Note: the PDK is modified. The flow below ran on ASAP7 with modified .lib files, in which the cells' delays, pin capacitances and power were randomly rescaled. The results are therefore not those of the original ASAP7. The other PDK files (.lef, .gds, wire RC) are unchanged.

$ cat src/rtl/clb_cfg_loader.sv
// clb_cfg_loader: hunts a serial preamble, shifts in one CLB config frame, checks
// even parity and commits the frame to the parallel configuration word.
module clb_cfg_loader #(
    parameter int CFG_W = 37,
    parameter int PRE_W = 8,
    parameter logic [PRE_W-1:0] PREAMBLE = 8'hB5
) (
    input  logic             K,
    input  logic             RST,
    input  logic             DIN,
    input  logic             DIN_EN,
    input  logic             RESTART,
    output logic [CFG_W-1:0] CFG,
    output logic             CFG_VLD,
    output logic             BUSY,
    output logic             DONE,
    output logic             ERR
);
    localparam int CW = $clog2(CFG_W);
    localparam logic [CW-1:0] LAST = CW'(CFG_W - 1);
    localparam logic [CFG_W-1:0] CFG_DEFAULT = CFG_W'(37'h15_0008_B038);
    localparam logic [1:0] SYNC = 2'd0, LOAD = 2'd1, PAR = 2'd2, DONE_ST = 2'd3;

    logic [1:0]       state;
    logic [PRE_W-1:0] pre;
    logic [CFG_W-1:0] shadow;
    logic [CW-1:0]    cnt;
    logic [PRE_W-1:0] pre_nxt;

    assign pre_nxt = {pre[PRE_W-2:0], DIN};
    assign BUSY = (state == LOAD) || (state == PAR);

    always_ff @(posedge K or posedge RST) begin
        if (RST) begin
            state   <= SYNC;
            pre     <= '0;
            shadow  <= '0;
            cnt     <= '0;
            CFG     <= CFG_DEFAULT;
            CFG_VLD <= 1'b0;
            DONE    <= 1'b0;
            ERR     <= 1'b0;
        end else begin
            CFG_VLD <= 1'b0;
            if (RESTART) begin
                state  <= SYNC;
                pre    <= '0;
                shadow <= '0;
                cnt    <= '0;
                DONE   <= 1'b0;
                ERR    <= 1'b0;
            end else if (DIN_EN) begin
                case (state)
                    SYNC: begin
                        if (pre_nxt == PREAMBLE) begin
                            state <= LOAD;
                            cnt   <= '0;
                            pre   <= '0;
                        end else begin
                            pre <= pre_nxt;
                        end
                    end
                    LOAD: begin
                        shadow <= {shadow[CFG_W-2:0], DIN};
                        cnt    <= cnt + 1'b1;
                        if (cnt == LAST) state <= PAR;
                    end
                    PAR: begin
                        // even parity over frame plus parity bit must be zero
                        if (^{shadow, DIN}) begin
                            ERR   <= 1'b1;
                            pre   <= '0;
                            state <= SYNC;
                        end else begin
                            CFG     <= shadow;
                            CFG_VLD <= 1'b1;
                            DONE    <= 1'b1;
                            ERR     <= 1'b0;
                            state   <= DONE_ST;
                        end
                    end
                    default: ;
                endcase
            end
        end
    end
endmodule

$ cat config.mk
export PLATFORM = asap7
export DESIGN_NAME = clb_cfg_loader
export DESIGN_NICKNAME = d
export VERILOG_FILES = /design/src/rtl/clb_cfg_loader.sv
export SDC_FILE = /design/constraint.sdc
export NUM_CORES = 1
export LEC_CHECK = 0
export BUFFER_PORTS_ARGS = -buffer_cell BUFx3_ASAP7_75t_R
export CAP_MARGIN = 30
export CORE_UTILIZATION = 48
export CORNER = WC
export CTS_BUF_LIST = BUFx8_ASAP7_75t_R
export DETAILED_ROUTE_END_ITERATION = 12
export GPL_TIMING_DRIVEN = 0
export PLACE_DENSITY = 0.68
export SKIP_CTS_REPAIR_TIMING = 1
export SLEW_MARGIN = 10
export SYNTH_ARGS = -nofsm -noshare
export SYNTH_HDL_FRONTEND = slang
export SYNTH_SLANG_ARGS = --single-unit
export WC_NLDM_LIB_FILES = /design/modified/asap7sc7p5t_AO_RVT_SS_nldm_211120.lib /design/modified/asap7sc7p5t_INVBUF_RVT_SS_nldm_220122.lib /design/modified/asap7sc7p5t_OA_RVT_SS_nldm_211120.lib /design/modified/asap7sc7p5t_SIMPLE_RVT_SS_nldm_211120.lib /design/modified/asap7sc7p5t_SEQ_RVT_SS_nldm_220123.lib
$ cat constraint.sdc
# times in ps, capacitances in fF
create_clock -name K -period 800 [get_ports K]
set_clock_uncertainty 10 [all_clocks]
set_input_delay 0 -clock K [delete_from_list [all_inputs] [get_ports K]]
set_output_delay 0 -clock K [all_outputs]
set_load 2 [all_outputs]
$ cat asap7_excerpts/config.mk
# From asap7/config.mk (excerpt)
# A value set with ?= is a default, which the design's own settings replace.
export DONT_USE_CELLS          = *x1p*_ASAP7* *xp*_ASAP7*
export DONT_USE_CELLS          += SDF* ICG*
export IO_PLACER_H             ?= M4
export IO_PLACER_V             ?= M5
export PLACE_DENSITY ?= 0.60
export MIN_ROUTING_LAYER       ?= M2
export MIN_CLK_ROUTING_LAYER   ?= M4
export MAX_ROUTING_LAYER       ?= M7
$ cat asap7_excerpts/tech.lef
# From asap7/lef/asap7_tech_1x_201209.lef (excerpt)
LAYER M1
  TYPE ROUTING ;
  DIRECTION VERTICAL ;
  PITCH 0.036 ;
  WIDTH 0.018 ;
END M1
LAYER M2
  TYPE ROUTING ;
  DIRECTION HORIZONTAL ;
  WIDTH 0.018 ;
  PITCH 0.045 0.036 ;
END M2
LAYER M3
  TYPE ROUTING ;
  DIRECTION VERTICAL ;
  PITCH 0.036 ;
  WIDTH 0.018 ;
END M3
LAYER M4
  TYPE ROUTING ;
  DIRECTION HORIZONTAL ;
  PITCH 0.048 ;
  WIDTH 0.024 ;
END M4
LAYER M5
  TYPE ROUTING ;
  DIRECTION VERTICAL ;
  PITCH 0.048 ;
  WIDTH 0.024 ;
END M5
LAYER M6
  TYPE ROUTING ;
  DIRECTION HORIZONTAL ;
  PITCH 0.064 ;
  WIDTH 0.032 ;
END M6
LAYER M7
  TYPE ROUTING ;
  DIRECTION VERTICAL ;
  PITCH 0.064 ;
  WIDTH 0.032 ;
  TYPE ROUTING ;
  DIRECTION VERTICAL ;
END M7
# From asap7/lef/asap7sc7p5t_28_R_1x_220121a.lef (excerpt)
SITE asap7sc7p5t
  CLASS CORE ;
  SIZE 0.054 BY 0.270 ;
END asap7sc7p5t
$ cat asap7_excerpts/setRC.tcl
# From asap7/setRC.tcl (excerpt)
# Resistance in kohm and capacitance in fF, per um of wire. Final timing uses extracted values instead.
set_layer_rc -layer M2 -resistance 4.62311E-02 -capacitance 1.84542E-01
set_layer_rc -layer M3 -resistance 3.63251E-02 -capacitance 1.53955E-01
set_layer_rc -layer M4 -resistance 2.03083E-02 -capacitance 1.89434E-01
set_layer_rc -layer M5 -resistance 1.93005E-02 -capacitance 1.71593E-01
set_layer_rc -layer M6 -resistance 1.18619E-02 -capacitance 1.76146E-01
set_layer_rc -layer M7 -resistance 1.25311E-02 -capacitance 1.47030E-01
set_wire_rc -signal -resistance 3.23151E-02 -capacitance 1.73323E-01
set_wire_rc -clock -resistance 5.13971E-02 -capacitance 1.44549E-01
$ cat asap7_excerpts/modified/cells.lib
/* Modified .lib (not the original ASAP7 values) */
/* Excerpt of the modified library that the flow read. It holds, for a selection of cell families,
   the type with the most instances after synthesis of the first run. Some cells of the worst setup
   path after layout of the first run are included. Some of that path's arcs have their delay table,
   with only the index points near the path's slews and loads. Where several tables fit an arc's
   edges, the slowest sets its delay; tables that set no delay on this path are left out. Further
   tables are examples, with their first few index points only. All files have the units and
   conditions of the first. Other cells, attributes and tables are omitted. */
/* /design/modified/asap7sc7p5t_AO_RVT_SS_nldm_211120.lib (modified) */
library (asap7sc7p5t_AO_RVT_SS_nldm_211120) {
  delay_model : table_lookup;
  capacitive_load_unit (1,ff);
  leakage_power_unit : "1pW";
  time_unit : "1ps";
  voltage_unit : "1V";
  nom_voltage : 0.63;
  lu_table_template (delay_template_7x7_x1) {
    variable_1 : input_net_transition;
    variable_2 : total_output_net_capacitance;
  }
  power_lut_template (power_template_7x7_x1) {
    variable_1 : input_transition_time;
    variable_2 : total_output_net_capacitance;
  }
  cell (AOI21x1_ASAP7_75t_R) {
    area : 0.11664;
    leakage_power () {
      value : 2369.49;
    }
    pin (Y) {
      direction : output;
      function : "(!A1 * !B) + (!A2 * !B)";
      timing () {
        related_pin : "A1";
        timing_sense : negative_unate;
        timing_type : combinational;
        cell_rise (delay_template_7x7_x1) {
          index_1 ("5, 10");
          index_2 ("0.36, 0.72, 1.44");
          values ( \
            "10.84, 13.0524, 17.3122", \
            "11.9101, 14.1386, 18.46" \
          );
        }
      }
      internal_power () {
        related_pin : "B";
        when : "(!A1 * !A2)";
        rise_power (power_template_7x7_x1) {
          index_1 ("5, 10");
          index_2 ("0.36, 0.72, 1.44");
          values ( \
            "0.258841, 0.262011, 0.265094", \
            "0.25438, 0.256061, 0.260424" \
          );
        }
      }
    }
    pin (A1) {
      direction : input;
      capacitance : 0.967683;
    }
    pin (A2) {
      direction : input;
      capacitance : 0.832231;
    }
    pin (B) {
      direction : input;
      capacitance : 1.00237;
    }
  }
}
/* /design/modified/asap7sc7p5t_INVBUF_RVT_SS_nldm_220122.lib (modified) */
library (asap7sc7p5t_INVBUF_RVT_SS_nldm_211120) {
  lu_table_template (delay_template_7x7_x1) {
    variable_1 : input_net_transition;
    variable_2 : total_output_net_capacitance;
  }
  cell (BUFx2_ASAP7_75t_R) {
    area : 0.0729;
    leakage_power () {
      value : 2206.5;
    }
    pin (Y) {
      direction : output;
      function : "A";
      timing () {
        related_pin : "A";
        timing_sense : positive_unate;
        timing_type : combinational;
        cell_fall (delay_template_7x7_x1) {
          index_1 ("20, 40, 80");
          index_2 ("1.44, 2.88, 5.76");
          values ( \
            "22.7413, 25.9488, 31.4", \
            "27.5925, 30.8054, 36.2349", \
            "35.2494, 38.6752, 44.3136" \
          );
        }
      }
    }
    pin (A) {
      direction : input;
      capacitance : 0.52676;
    }
  }
  cell (INVx1_ASAP7_75t_R) {
    area : 0.04374;
    leakage_power () {
      value : 1053.67;
    }
    pin (Y) {
      direction : output;
      function : "!A";
      timing () {
        related_pin : "A";
        timing_sense : negative_unate;
        timing_type : combinational;
        cell_rise (delay_template_7x7_x1) {
          index_1 ("5, 10, 20");
          index_2 ("0.72, 1.44, 2.88");
          values ( \
            "6.95522, 10.2363, 16.7151", \
            "8.19385, 11.4976, 17.9838", \
            "10.647, 14.0202, 20.5209" \
          );
        }
      }
    }
    pin (A) {
      direction : input;
      capacitance : 0.61928;
    }
  }
}
/* /design/modified/asap7sc7p5t_OA_RVT_SS_nldm_211120.lib (modified) */
library (asap7sc7p5t_OA_RVT_SS_nldm_211120) {
  lu_table_template (delay_template_7x7_x1) {
    variable_1 : input_net_transition;
    variable_2 : total_output_net_capacitance;
  }
  power_lut_template (power_template_7x7_x1) {
    variable_1 : input_transition_time;
    variable_2 : total_output_net_capacitance;
  }
  cell (OAI21x1_ASAP7_75t_R) {
    area : 0.11664;
    pin (Y) {
      direction : output;
      function : "(!A1 * !A2) + (!B)";
      timing () {
        related_pin : "B";
        timing_sense : negative_unate;
        timing_type : combinational;
        when : "(!A1 * A2)";
        cell_fall (delay_template_7x7_x1) {
          index_1 ("20, 40, 80, 160");
          index_2 ("0.72, 1.44");
          values ( \
            "13.3521, 16.0898", \
            "17.4171, 20.9894", \
            "22.8658, 27.8347", \
            "30.4429, 37.0632" \
          );
        }
      }
    }
    pin (A1) {
      direction : input;
      capacitance : 1.26474;
    }
    pin (A2) {
      direction : input;
      capacitance : 1.07547;
    }
    pin (B) {
      direction : input;
      capacitance : 1.4361;
    }
  }
  cell (OAI22x1_ASAP7_75t_R) {
    area : 0.1458;
    leakage_power () {
      value : 3396.87;
    }
    pin (Y) {
      direction : output;
      function : "(!A1 * !A2) + (!B1 * !B2)";
      internal_power () {
        related_pin : "B2";
        when : "(!A1 * A2 * !B1)";
        rise_power (power_template_7x7_x1) {
          index_1 ("5, 10");
          index_2 ("0.72, 1.44");
          values ( \
            "0.373456, 0.37464", \
            "0.368903, 0.369508" \
          );
        }
      }
    }
    pin (A1) {
      direction : input;
      capacitance : 1.21324;
    }
    pin (A2) {
      direction : input;
      capacitance : 1.38349;
    }
    pin (B1) {
      direction : input;
      capacitance : 1.10721;
    }
    pin (B2) {
      direction : input;
      capacitance : 1.27732;
    }
  }
}
/* /design/modified/asap7sc7p5t_SIMPLE_RVT_SS_nldm_211120.lib (modified) */
library (asap7sc7p5t_SIMPLE_RVT_SS_nldm_211120) {
  lu_table_template (delay_template_7x7_x1) {
    variable_1 : input_net_transition;
    variable_2 : total_output_net_capacitance;
  }
  cell (AND3x1_ASAP7_75t_R) {
    area : 0.08748;
    leakage_power () {
      value : 1643.5;
    }
    pin (Y) {
      direction : output;
      function : "(A * B * C)";
      timing () {
        related_pin : "A";
        timing_sense : positive_unate;
        timing_type : combinational;
        cell_rise (delay_template_7x7_x1) {
          index_1 ("5, 10, 20");
          index_2 ("0.72, 1.44, 2.88");
          values ( \
            "28.4794, 33.6603, 42.6482", \
            "29.5544, 34.7047, 43.7184", \
            "32.0186, 37.184, 46.1914" \
          );
        }
      }
    }
    pin (A) {
      direction : input;
      capacitance : 0.603535;
    }
    pin (B) {
      direction : input;
      capacitance : 0.562246;
    }
    pin (C) {
      direction : input;
      capacitance : 0.561377;
    }
  }
  cell (NAND2x1_ASAP7_75t_R) {
    area : 0.08748;
    leakage_power () {
      value : 938.308;
    }
    pin (Y) {
      direction : output;
      function : "(!A) + (!B)";
      timing () {
        related_pin : "B";
        timing_sense : negative_unate;
        timing_type : combinational;
        cell_rise (delay_template_7x7_x1) {
          index_1 ("20, 40, 80");
          index_2 ("0.72, 1.44, 2.88");
          values ( \
            "14.0384, 17.8558, 25.4935", \
            "18.4844, 23.5102, 31.378", \
            "24.6185, 31.4498, 42.1004" \
          );
        }
      }
    }
    pin (A) {
      direction : input;
      capacitance : 1.05438;
    }
    pin (B) {
      direction : input;
      capacitance : 1.05387;
    }
  }
  cell (NOR2x1_ASAP7_75t_R) {
    area : 0.08748;
    leakage_power () {
      value : 2150.52;
    }
    pin (Y) {
      direction : output;
      function : "(!A * !B)";
      timing () {
        related_pin : "A";
        timing_sense : negative_unate;
        timing_type : combinational;
        cell_rise (delay_template_7x7_x1) {
          index_1 ("5, 10, 20");
          index_2 ("0.72, 1.44, 2.88");
          values ( \
            "9.62184, 12.8304, 19.1775", \
            "10.748, 13.9804, 20.3536", \
            "12.6975, 15.954, 22.366" \
          );
        }
      }
    }
    pin (A) {
      direction : input;
      capacitance : 1.14705;
    }
    pin (B) {
      direction : input;
      capacitance : 1.1659;
    }
  }
  cell (OR2x2_ASAP7_75t_R) {
    area : 0.08748;
    leakage_power () {
      value : 3018.52;
    }
    pin (Y) {
      direction : output;
      function : "(A) + (B)";
      timing () {
        related_pin : "A";
        timing_sense : positive_unate;
        timing_type : combinational;
        cell_rise (delay_template_7x7_x1) {
          index_1 ("5, 10, 20");
          index_2 ("1.44, 2.88");
          values ( \
            "18.8183, 22.6462", \
            "20.1768, 24.001", \
            "22.7507, 26.5651" \
          );
        }
      }
    }
    pin (A) {
      direction : input;
      capacitance : 0.548719;
    }
    pin (B) {
      direction : input;
      capacitance : 0.564712;
    }
  }
  cell (TIEHIx1_ASAP7_75t_R) {
    area : 0.04374;
    leakage_power () {
      value : 1.35422;
    }
    pin (H) {
      direction : output;
      function : "1";
    }
  }
  cell (XNOR2x1_ASAP7_75t_R) {
    area : 0.17496;
    leakage_power () {
      value : 4719.55;
    }
    pin (Y) {
      direction : output;
      function : "(A * B) + (!A * !B)";
      timing () {
        related_pin : "A";
        timing_sense : positive_unate;
        timing_type : combinational;
        when : "B";
        cell_rise (delay_template_7x7_x1) {
          index_1 ("20, 40");
          index_2 ("0.72, 1.44, 2.88");
          values ( \
            "22.5038, 24.6795, 28.5168", \
            "26.7947, 29.0461, 32.9328" \
          );
        }
      }
      timing () {
        related_pin : "B";
        timing_sense : positive_unate;
        timing_type : combinational;
        when : "A";
        cell_rise (delay_template_7x7_x1) {
          index_1 ("20, 40, 80, 160");
          index_2 ("1.44, 2.88");
          values ( \
            "24.4619, 28.3735", \
            "27.8075, 31.7392", \
            "33.3019, 37.3514", \
            "41.3578, 45.5996" \
          );
        }
      }
    }
    pin (A) {
      direction : input;
      capacitance : 1.62993;
    }
    pin (B) {
      direction : input;
      capacitance : 1.64025;
    }
  }
}
/* /design/modified/asap7sc7p5t_SEQ_RVT_SS_nldm_220123.lib (modified) */
library (asap7sc7p5t_SEQ_RVT_SS_nldm_220123) {
  lu_table_template (delay_template_7x7) {
    variable_1 : input_net_transition;
    variable_2 : total_output_net_capacitance;
  }
  power_lut_template (passive_power_template_7x1) {
    variable_1 : input_transition_time;
  }
  cell (DFFASRHQNx1_ASAP7_75t_R) {
    area : 0.37908;
    leakage_power () {
      value : 3603.95;
    }
    pin (QN) {
      direction : output;
      function : "IQN";
      timing () {
        related_pin : "CLK";
        timing_sense : non_unate;
        timing_type : rising_edge;
        cell_rise (delay_template_7x7) {
          index_1 ("20, 40, 80");
          index_2 ("5.76, 11.52");
          values ( \
            "78.699, 103.138", \
            "83.063, 107.541", \
            "89.9312, 114.403" \
          );
        }
      }
    }
    pin (CLK) {
      direction : input;
      capacitance : 0.568516;
      internal_power () {
        when : "(!D * !RESETN * !SETN * !QN)";
        rise_power (passive_power_template_7x1) {
          index_1 ("5, 10, 20");
          values ( \
            "0.220759, 0.219124, 0.216534" \
          );
        }
      }
    }
    pin (D) {
      direction : input;
      capacitance : 0.691432;
    }
    pin (RESETN) {
      direction : input;
      capacitance : 0.922273;
    }
    pin (SETN) {
      direction : input;
      capacitance : 1.3446;
    }
    ff (IQN,IQNN) {
      clear : "!SETN";
      clocked_on : "CLK";
      next_state : "!D";
      preset : "!RESETN";
    }
  }
}
The following results are with the modified .lib, not the original.
# Use of the excerpt's cells after synthesis of the first run
# lib_cell count area_um2
set synth_cell_usage {}
lappend synth_cell_usage {DFFASRHQNx1 92 34.875}
lappend synth_cell_usage {INVx1 52 2.274}
lappend synth_cell_usage {OAI22x1 45 6.561}
lappend synth_cell_usage {AND3x1 41 3.587}
lappend synth_cell_usage {AOI21x1 37 4.316}
lappend synth_cell_usage {XNOR2x1 24 4.199}
lappend synth_cell_usage {BUFx2 22 1.604}
lappend synth_cell_usage {OAI21x1 5 0.583}
lappend synth_cell_usage {OR2x2 5 0.437}
lappend synth_cell_usage {NAND2x1 4 0.350}
lappend synth_cell_usage {NOR2x1 3 0.262}
lappend synth_cell_usage {TIEHIx1 1 0.044}
lappend synth_cell_usage {{types not in the excerpt (15)} 46 5.526}
lappend synth_cell_usage {total 377 64.619}

# Slew, load and delay along the final worst setup path of the first run
# Loads are pin plus wire capacitance. Wire resistance can move a delay away from a plain table lookup.
dict set report layout_launch {
  path_kind {register to register}
  launch_clock_arrival_ps 53.3
}
# lib_cell arc edge_in_out input_wire_delay_ps in_slew_ps load_cap_fF cell_delay_ps
set layout_arcs {}
lappend layout_arcs {DFFASRHQNx1 {CLK to QN} {rise to rise} 0.0 20.3 6.81 82.8}
lappend layout_arcs {XNOR2x1 {B to Y} {rise to rise} 1.2 74.9 1.67 33.2}
lappend layout_arcs {XNOR2x1 {B to Y} {rise to rise} 0.1 30.8 1.74 27.0}
lappend layout_arcs {XNOR2x1 {B to Y} {rise to rise} 0.2 26.2 1.73 26.3}
lappend layout_arcs {XNOR2x1 {A to Y} {rise to rise} 0.1 25.6 1.71 26.6}
lappend layout_arcs {XNOR2x1 {B to Y} {rise to rise} 0.1 25.4 1.46 25.4}
lappend layout_arcs {XNOR2x2 {B to Y} {rise to fall} 0.2 22.9 5.24 48.4}
lappend layout_arcs {NAND2x1 {B to Y} {fall to rise} 0.6 27.7 2.13 23.6}
lappend layout_arcs {BUFx2 {A to Y} {rise to rise} 0.2 34.0 11.00 43.3}
lappend layout_arcs {OAI21x1 {B to Y} {rise to fall} 5.3 64.1 0.62 20.0}
lappend layout_arcs {BUFx2 {A to Y} {fall to fall} 0.0 20.8 0.78 21.4}
dict set report layout_path_end {
  arrival_ps 439.5
  required_time_ps 838.3
  path_slack_ps 398.8
}

The following results are with the modified .lib, not the original.
==> metrics.cfg, run 1 <==
[clocking]
htree_levels = 3
cts_tree = done
clk-insertion-delay-late_ps = 54
numCtsBuffers = 9
cts-root-buf = BUFx8
clockBufferDepth = 2
cts.clk_slew.worst_paths_ps = 20
cts.sinks = 92

[global_route]
first_global_vias = 3624
grt_max_degree = 38
grt_pass1_wl_um = 1810
grt_usage = 0.0774
grt_overflow = 0

[logic_synthesis]
netlist_instances = 377
ys_warn_count = 1
yosysUniqueCellTypes = 27
netlist_area_um2 = 64.6
postSynthAreaPerCell_um2 = 0.171
async_flop_share = 1.00
ys_seq_area_frac = 0.540
ys_ff_latch = 92
synth_flop_cell = DFFASRHQNx1

[final_layout]
n_antenna_cell = 0
stdcell_area_um2 = 78.5
fin_nets = 540
fill_cells = 724
stdcell_count = 624
area_growth_pct = 21.5
drive_above_1_share = 0.228

[worst_setup_path]
worst_r2r_startpoint = shadow[23]
crit_path_cell_trace = XNOR2x1, XNOR2x1, XNOR2x1, XNOR2x1, XNOR2x1, XNOR2x2, NAND2x1, BUFx2, OAI21x1, BUFx2
crit_path_end = DONE
worstSetupEndpointType = register
path_class = register to register
crit_arrival_ps = 439
cp-start-kind = register
crit_top_cell = XNOR2x1
cpPeakStageDelay_ps = 83
critPathLaunch = shadow[23]
r2r_setup_slack_ps = 399
crit_fanout = 10
r2r_cells = 10
crit_path_top_delay_cell = DFFASRHQNx1
crit_required_ps = 838
r2r_end = DONE

[timing]
rsz0062_at_grt = no
setup_ws_ps = 399
fin_hold_ws_ps = 3.28
timing.final.crit_period_ps = 401
max-slew-margin-rel = 0.605
tightestPinTransition_ps = 126
fmax_ghz = 2.49
setup_viol = 0
finalHoldViolations = 0
fin_setup_tns_ps = 0
fin_crit_sh = 0.502
slew_viol_final = 0

[job]
drv_cap = 0

[pwr]
p_per_area_nw_per_um2 = 4310
leakagePower_nw = 891
vdd_drop_max_mv = 1.58

[placed_design]
place_area_um2 = 75.6
place_inst = 597
gp_congestion = 0.518
pre_cts_ws_ps = 409
portBuffers = 43
hpwl_um = 778

[floorplanning]
core_area_um2 = 131
core.rowCount = 42
die_h_um = 13.6
start_util = 0.493
die_area_um2 = 185
dieWidth_um = 13.6
io_pins = 46

[routing]
wl_per_cell_um = 1.76
finalWirelength_um = 1100
drt_iter0_drc = 136
vias = 3987
drt_pass1_iterations = 4
drc = 0
viasPerCell = 6.39
ant_nets = 0

[outcome]
status = completed

[worst_hold_path]
worstHoldPathType = primary input to asynchronous set/reset pin

[worst min path at each step]
| stage | from | to | slack [ps] | depth (start not counted) |
|---|---|---|---|---|
| after CTS | RST | CFG[1] | -43 | 2 |
| after floorplan | DIN | shadow[0] | 2 | 2 |
| final | RST | CFG[34] | 3 | 5 |
| after detailed placement | RST | CFG[1] | 17 | 2 |
| after global placement | RESTART | DONE | 20 | 2 |
| after global routing | DIN_EN | ERR | 3 | 4 |
[Yosys cell counts, types with 4 or more instances]
cell | instances | area (µm²)
BUFx2 | 22 | 1.60
OAI22x1 | 45 | 6.56
XNOR2x2 | 11 | 1.76
DFFASRHQNx1 | 92 | 34.9
AND3x1 | 41 | 3.59
AOI21x1 | 37 | 4.32
OA21x2 | 4 | 0.408
NAND2x1 | 4 | 0.350
OAI21x1 | 5 | 0.583
INVx1 | 52 | 2.27
AO21x1 | 9 | 0.787
XNOR2x1 | 24 | 4.20
OR2x2 | 5 | 0.437
OR3x1 | 4 | 0.350
[critical path: cells and delay by family, from the launching register on]
| family | cells | cell delay (ps) |
|---|---|---|
| buffers and inverters | 2 | 65 |
| XOR/XNOR | 6 | 187 |
| flip-flops | 1 | 83 |
| AND/OR/NAND/NOR | 1 | 24 |
| AO/OA/AOI/OAI | 1 | 20 |
[sequential cells by signal (all words and copies together) (netlist names)]
signal / flops
CFG: 37
CFG_VLD: 1
DONE: 1
ERR: 1
cnt: 6
pre: 7
shadow: 37
state: 2
[placed cells by master, fill, tap and decap left out]
cell / netlist / routed
BUFx16f: 0 / 1
OA21x2: 4 / 4
OA22x2: 1 / 1
NOR2x1: 3 / 3
XOR2x2: 1 / 1
BUFx2: 22 / 33
DFFASRHQNx1: 92 / 92
OR2x2: 5 / 5
OAI22x1: 45 / 45
BUFx6f: 1 / 1
OAI21x1: 5 / 5
NAND2x1: 4 / 4
OA211x2: 2 / 2
AND2x2: 3 / 3
TIEHIx1: 1 / 92
AO32x1: 1 / 1
AND4x1: 3 / 3
OR3x1: 4 / 4
XOR2x1: 2 / 2
AO21x1: 9 / 9
AOI21x1: 37 / 37
BUFx3: 1 / 44
AND3x1: 41 / 41
AOI22x1: 2 / 2
BUFx8: 0 / 9
AND5x1: 1 / 1
INVx1: 52 / 52
INVx2: 0 / 2
INVx3: 0 / 1
INVx4: 0 / 4
BUFx24: 0 / 1
XNOR2x1: 24 / 24
XNOR2x2: 11 / 11
[area by class of cell]
cell class | instances | area (µm²) | area share
Sequential cell | 92 | 34.9 | 0.444
Multi-Input combinational cell | 208 | 25.6 | 0.326
Timing Repair Buffer | 56 | 5.32 | 0.0678
Tie cell | 92 | 4.02 | 0.0513
Tap cell | 84 | 2.45 | 0.0312
Inverter | 52 | 2.32 | 0.0295
Buffer | 24 | 1.84 | 0.0234
Clock buffer | 9 | 1.57 | 0.0201
Clock inverter | 7 | 0.496 | 0.00632
[power breakdown]
group	switching [mW]	leakage (nW)	internal, mW
Clock	0.0431	45.3	0.0269
Sequential	0.0212	180	0.123
Combinational	0.0676	666	0.0557
Total	0.132	891	0.205
[metal layers]
layer	GRT usage	wire length [µm]	share of wire	vias up
M7	0	0	0	-
M6	0	0	0	0
M5	0.0324	39	0.036	0
M4	0.0209	93	0.085	38
M3	0.150	548	0.50	225
M2	0.179	415	0.38	2268
M1	-	-	-	1456
[kinds of logic after synthesis]
family          synth area share
other cells             0.000677
simple gates              0.0878
flops                      0.540
xor+xnor                   0.100
compound gates             0.208
buf+inv                   0.0636
[metrics by stage]
| step | util | total power [mW] |
|---|---|---|
| after global placement | 0.571 | 0.269 |
| after floorplan | - | 0.231 |
| after global routing | 0.599 | 0.352 |
| final | 0.599 | 0.338 |
| after CTS | 0.593 | 0.341 |
| after detailed placement | 0.577 | 0.271 |
Power figures use the tool's default switching activity.
==> run 2: changes to the inputs <==
Clock period 800 ps to 403 ps, I/O delays scaled along.
The following results are with the modified .lib, not the original.
==> run 2 against run 1 <==
  * Largest cell class unchanged
  * Cell count increased by 0.48%
  * Utilization rose by 0.17 points
  * Register-to-register slack got worse by 390 ps
  * Die area unchanged
  * Setup slack worse by 390 ps
  * Fmax rose by 2.7%
  * Sequential share of layout area down 0.12 points
  * Combinational power rose by 98%
  * Via count shrank 0.63%
  * Design area rose by 0.28%
==> metrics.cfg, run 2 (synthesized netlist as in run 1, its figures left out) <==
[final_layout]
seqCellArea_um2 = 34.9
final_cell_mix = 92 x DFFASRHQNx1, 92 x TIEHIx1, 54 x INVx1, 45 x OAI22x1, 44 x BUFx3
multi_input_area_um2 = 25.6
fin_nets = 543
fill_cells = 701
n_antenna_cell = 0
area_growth_pct = 21.8
stdcell_area_um2 = 78.7
top_regs = CFG x37, shadow x37, pre x7
drive_above_1_share = 0.228

[timing]
max-slew-margin-rel = 0.605
setup_viol = 0
fmax_ghz = 2.56
rsz0062_at_grt = no
tightestPinTransition_ps = 126
slew_viol_final = 0
fin_setup_tns_ps = 0
setup_ws_ps = 12.4
fin_crit_sh = 0.969
timing.final.crit_period_ps = 391
finalHoldViolations = 0

[worst_setup_path]
path_class = register to register
crit_path_cell_trace = XOR2x1, XNOR2x1, XNOR2x1, XNOR2x1, XNOR2x1, XNOR2x2, NAND2x1, BUFx3, BUFx6f, AOI21x1
worstSetupEndpointType = register
crit_arrival_ps = 427
r2r_setup_slack_ps = 12
r2r_end = CFG[26]
worst_path_dominant_cell_family = XOR/XNOR gates
critPathBufInv = 2
crit_required_ps = 440
cp-start-kind = register
crit_path_top_delay_cell = DFFASRHQNx1
crit_top_cell = XNOR2x1
crit_fanout = 10
r2r_cells = 10
cpPeakStageDelay_ps = 76
cp.depth = 10
worst_r2r_startpoint = shadow[35]

[pwr]
leakagePower_nw = 895
vdd_drop_max_mv = 2.80
p_per_area_nw_per_um2 = 8530

[worst_hold_path]
min_path_cells = 4
hold_end = ERR
worstHoldStart = DIN_EN
worstHoldPathType = primary input to register

[global_route]
first_global_vias = 3693
grt_usage = 0.0773
grt_pass1_wl_um = 1810
grt_overflow = 0
grt_max_degree = 38

[clocking]
clockBufferDepth = 2
cts.clk_slew.worst_paths_ps = 23
htree_levels = 3
cts-root-buf = BUFx8
cts_tree = done
numCtsBuffers = 9
clk-insertion-delay-late_ps = 55
cts.sinks = 92

[routing]
wl_per_cell_um = 1.73
drc = 0
drt-m2-wl_um = 415
viasPerCell = 6.32
ant_nets = 0
dr_wl_m4_um = 84
vias = 3962
drt_iter0_drc = 131
finalWirelength_um = 1090
wl_m3_um = 549
drt_pass1_iterations = 3
highest_layer = M5

[placed_design]
place_area_um2 = 75.6
hpwl_um = 775
pre_cts_ws_ps = 13.6
portBuffers = 43
gp_congestion = 0.513

[floorplanning]
core_area_um2 = 131
core.rowCount = 42
start_util = 0.493
dieWidth_um = 13.6
io_pins = 46
die_h_um = 13.6
die_area_um2 = 185

[outcome]
status = completed

[job]
drv_cap = 0

run 2: cell types whose count changed in the layout (fill, tap and decap cells not counted):
cell / previous run / this run
INVx2: 2 / 0
INVx1: 52 / 54
INVx3: 1 / 0
BUFx2: 33 / 36
INVx5: 0 / 1
run 2: stage by stage:
| step | util | instances | power [mW] | hold WS [ps] |
|---|---|---|---|---|
| 2_1_floorplan | - | 468 | 0.457 | 2.28 |
| 3_3_place_gp | 0.571 | 595 | 0.532 | 19.9 |
| 3_5_place_dp | 0.577 | 597 | 0.537 | 17.2 |
| 4_1_cts | 0.593 | 613 | 0.676 | -43.5 |
| 5_1_grt | 0.601 | 627 | 0.697 | 3.07 |
| 6_report | 0.601 | 627 | 0.671 | 1.91 |
run 2: metal layers:
metal,vias up,global-route usage
M1,1462,-
M2,2261,0.179
M3,199,0.148
M4,40,0.0211
M5,0,0.0340
M6,0,0
M7,-,0
run 2: worst max-delay path by stage:
| stage | startpoint | slack [ps] | end |
|---|---|---|---|
| floorplan | shadow[13] | 42 | CFG[21] |
| global placement | shadow[23] | 14 | CFG[26] |
| detailed placement | shadow[23] | 14 | CFG[26] |
| CTS | shadow[23] | 10 | CFG[26] |
| global route | shadow[13] | 2 | CFG[25] |
| finish | shadow[35] | 12 | CFG[26] |
run 2: power breakdown:
| part | switching (mW) | internal, mW | leakage (nW) |
|---|---|---|---|
| clock | 0.0867 | 0.0537 | 45.3 |
| combinational | 0.134 | 0.111 | 670 |
| sequential | 0.0421 | 0.244 | 180 |
| total | 0.262 | 0.408 | 895 |
run 2: worst register-to-register path: cells and delay by family, from the launching register on:
| kind | cells | stage delay [ps] |
|---|---|---|
| AOI/OAI and AO/OA | 1 | 16 |
| and+or+nand+nor | 1 | 24 |
| xor gates and xnor gates | 6 | 189 |
| DFF | 1 | 76 |
| buffers and inverters | 2 | 66 |
run 2: cell type report:
type | instances | share of cell area
well taps | 84 | 0.0311
tie cells | 92 | 0.0511
repair buffers | 59 | 0.0704
plain buffers | 24 | 0.0233
clock inverters | 7 | 0.00630
clock buffers | 9 | 0.0200
inverters | 52 | 0.0295
flip-flops and latches | 92 | 0.443
multi-input cells | 208 | 0.325
==> run 3: changes to the inputs <==
Settings changed: CTS_BUF_LIST BUFx8_ASAP7_75t_R to unset, CTS_CLUSTER_DIAMETER set to 15.
The following results are with the modified .lib, not the original.
==> run 3 against run 2 <==
  * Clock-buffer cell count increased by 6
  * First-iteration DRC count fell by 21%
  * Register-to-register slack worse by 2 ps
  * Critical path type unchanged
  * Largest cell class unchanged
  * Largest power group unchanged
==> metrics.cfg, run 3 (synthesized netlist as in run 1, its figures left out) <==
[final_layout]
drive_above_1_share = 0.242
n_antenna_cell = 0
final_cell_mix = 92 x DFFASRHQNx1, 92 x TIEHIx1, 51 x INVx1, 45 x OAI22x1, 44 x BUFx3
fin_nets = 549
area_growth_pct = 23.4
fill_cells = 704
postLayoutCoreUtil = 0.608
stdcell_area_um2 = 79.7
top_regs = CFG x37, shadow x37, pre x7

[worst_setup_path]
critPathBufInv = 2
critPathLaunch = shadow[0]
crit_path_cell_trace = XNOR2x1, XNOR2x1, XNOR2x1, XNOR2x1, XNOR2x1, XNOR2x2, NAND2x1, BUFx3, BUFx6f, AOI21x1
r2r_setup_slack_ps = 10
r2r_end = CFG[26]
cp-start-kind = register
crit_top_cell = XNOR2x1
crit_arrival_ps = 442
worst_path_dominant_cell_family = XOR/XNOR gates
crit_path_end = CFG[26]
cp.depth = 10
worstSetupEndpointType = register
r2r_cells = 10
path_class = register to register
worst_r2r_startpoint = shadow[0]
cpPeakStageDelay_ps = 80
crit_fanout = 10
crit_path_top_delay_cell = DFFASRHQNx1
crit_required_ps = 452

[worst_hold_path]
worstHoldPathType = primary input to register
worstHoldStart = DIN_EN

[routing]
ant_nets = 0
wl_per_cell_um = 1.72
viasPerCell = 6.30
vias = 3989
finalWirelength_um = 1090
drt_pass1_iterations = 2
drc = 0
drt_iter0_drc = 104

[floorplanning]
core.rowCount = 42
die_area_um2 = 185
core_area_um2 = 131
start_util = 0.493
io_pins = 46
die_h_um = 13.6
dieWidth_um = 13.6

[timing]
fin_setup_tns_ps = 0
timing.final.crit_period_ps = 393
slew_viol_final = 0
fin_hold_ws_ps = 4.62
rsz0062_at_grt = no
setup_viol = 0
finalHoldViolations = 0
max-slew-margin-rel = 0.470
tightestPinTransition_ps = 170
fin_crit_sh = 0.974
fmax_ghz = 2.55

[clocking]
cts.clk_slew.worst_paths_ps = 33
cts.sinks = 92
numCtsBuffers = 9
cts_tree = done
htree_levels = 3
clk-insertion-delay-late_ps = 67
clockBufferDepth = 2
cts-root-buf = BUFx4

[job]
drv_cap = 0

[pwr]
vdd_drop_max_mv = 2.93
leakagePower_nw = 918
p_per_area_nw_per_um2 = 8760
total_power_mw = 0.698

[global_route]
grt_overflow = 0
grt_usage = 0.0770
first_global_vias = 3687
grt_pass1_wl_um = 1800
grt_max_degree = 38

[outcome]
status = completed

[placed_design]
portBuffers = 43
gp_congestion = 0.513
hpwl_um = 775
place_area_um2 = 75.6

==> run 3: area by class of cell <==
cell class              count  area [µm²]  area share
plain buffers              24        1.84      0.0230
clock buffers              15        2.54      0.0318
clock inverters             1       0.102     0.00128
inverters                  52        2.32      0.0291
multi-input cells         208        25.6       0.321
flip-flops and latches     92        34.9       0.438
well taps                  84        2.45      0.0307
tie cells                  92        4.02      0.0505
repair buffers             65        5.98      0.0750
==> run 3: how the worst min path moves through the flow <==
stage                      endpoint  slack, ps  cells after the start
after floorplan           shadow[0]          2                      2
after global placement         DONE         20                      2
after detailed placement     CFG[2]         17                      2
after CTS                    CFG[2]        -59                      2
after global routing            ERR          4                      5
final                           ERR          5                      5
==> run 3: stage by stage <==
| stage | std cells | worst slack, ps |
|---|---|---|
| finish | 633 | 10.4 |
| global route | 633 | 0.544 |
| CTS | 613 | 8.53 |
| detailed placement | 597 | 13.6 |
| global placement | 595 | 14.1 |
| floorplan | 468 | 42.0 |
==> run 3: power breakdown <==
group	switching (mW)	internal, mW
Sequential	0.0422	0.242
Combinational	0.134	0.111
Clock	0.0838	0.0836
Total	0.260	0.437
==> run 3: routing by layer <==
layer	part of all wire	up-vias	wire length, µm	GRT usage
M1	-	1474	-	-
M2	0.38	2284	413	0.179
M3	0.50	191	545	0.148
M4	0.080	40	87	0.0218
M5	0.036	0	39	0.0319
M6	0	0	0	0
M7	0	-	0	0
==> run 3: tightest hold or removal path, cell delays in order <==
cell and delay (ps):
BUFx2 13, BUFx2 25, BUFx2 22, AO21x1 25, OAI22x1 12
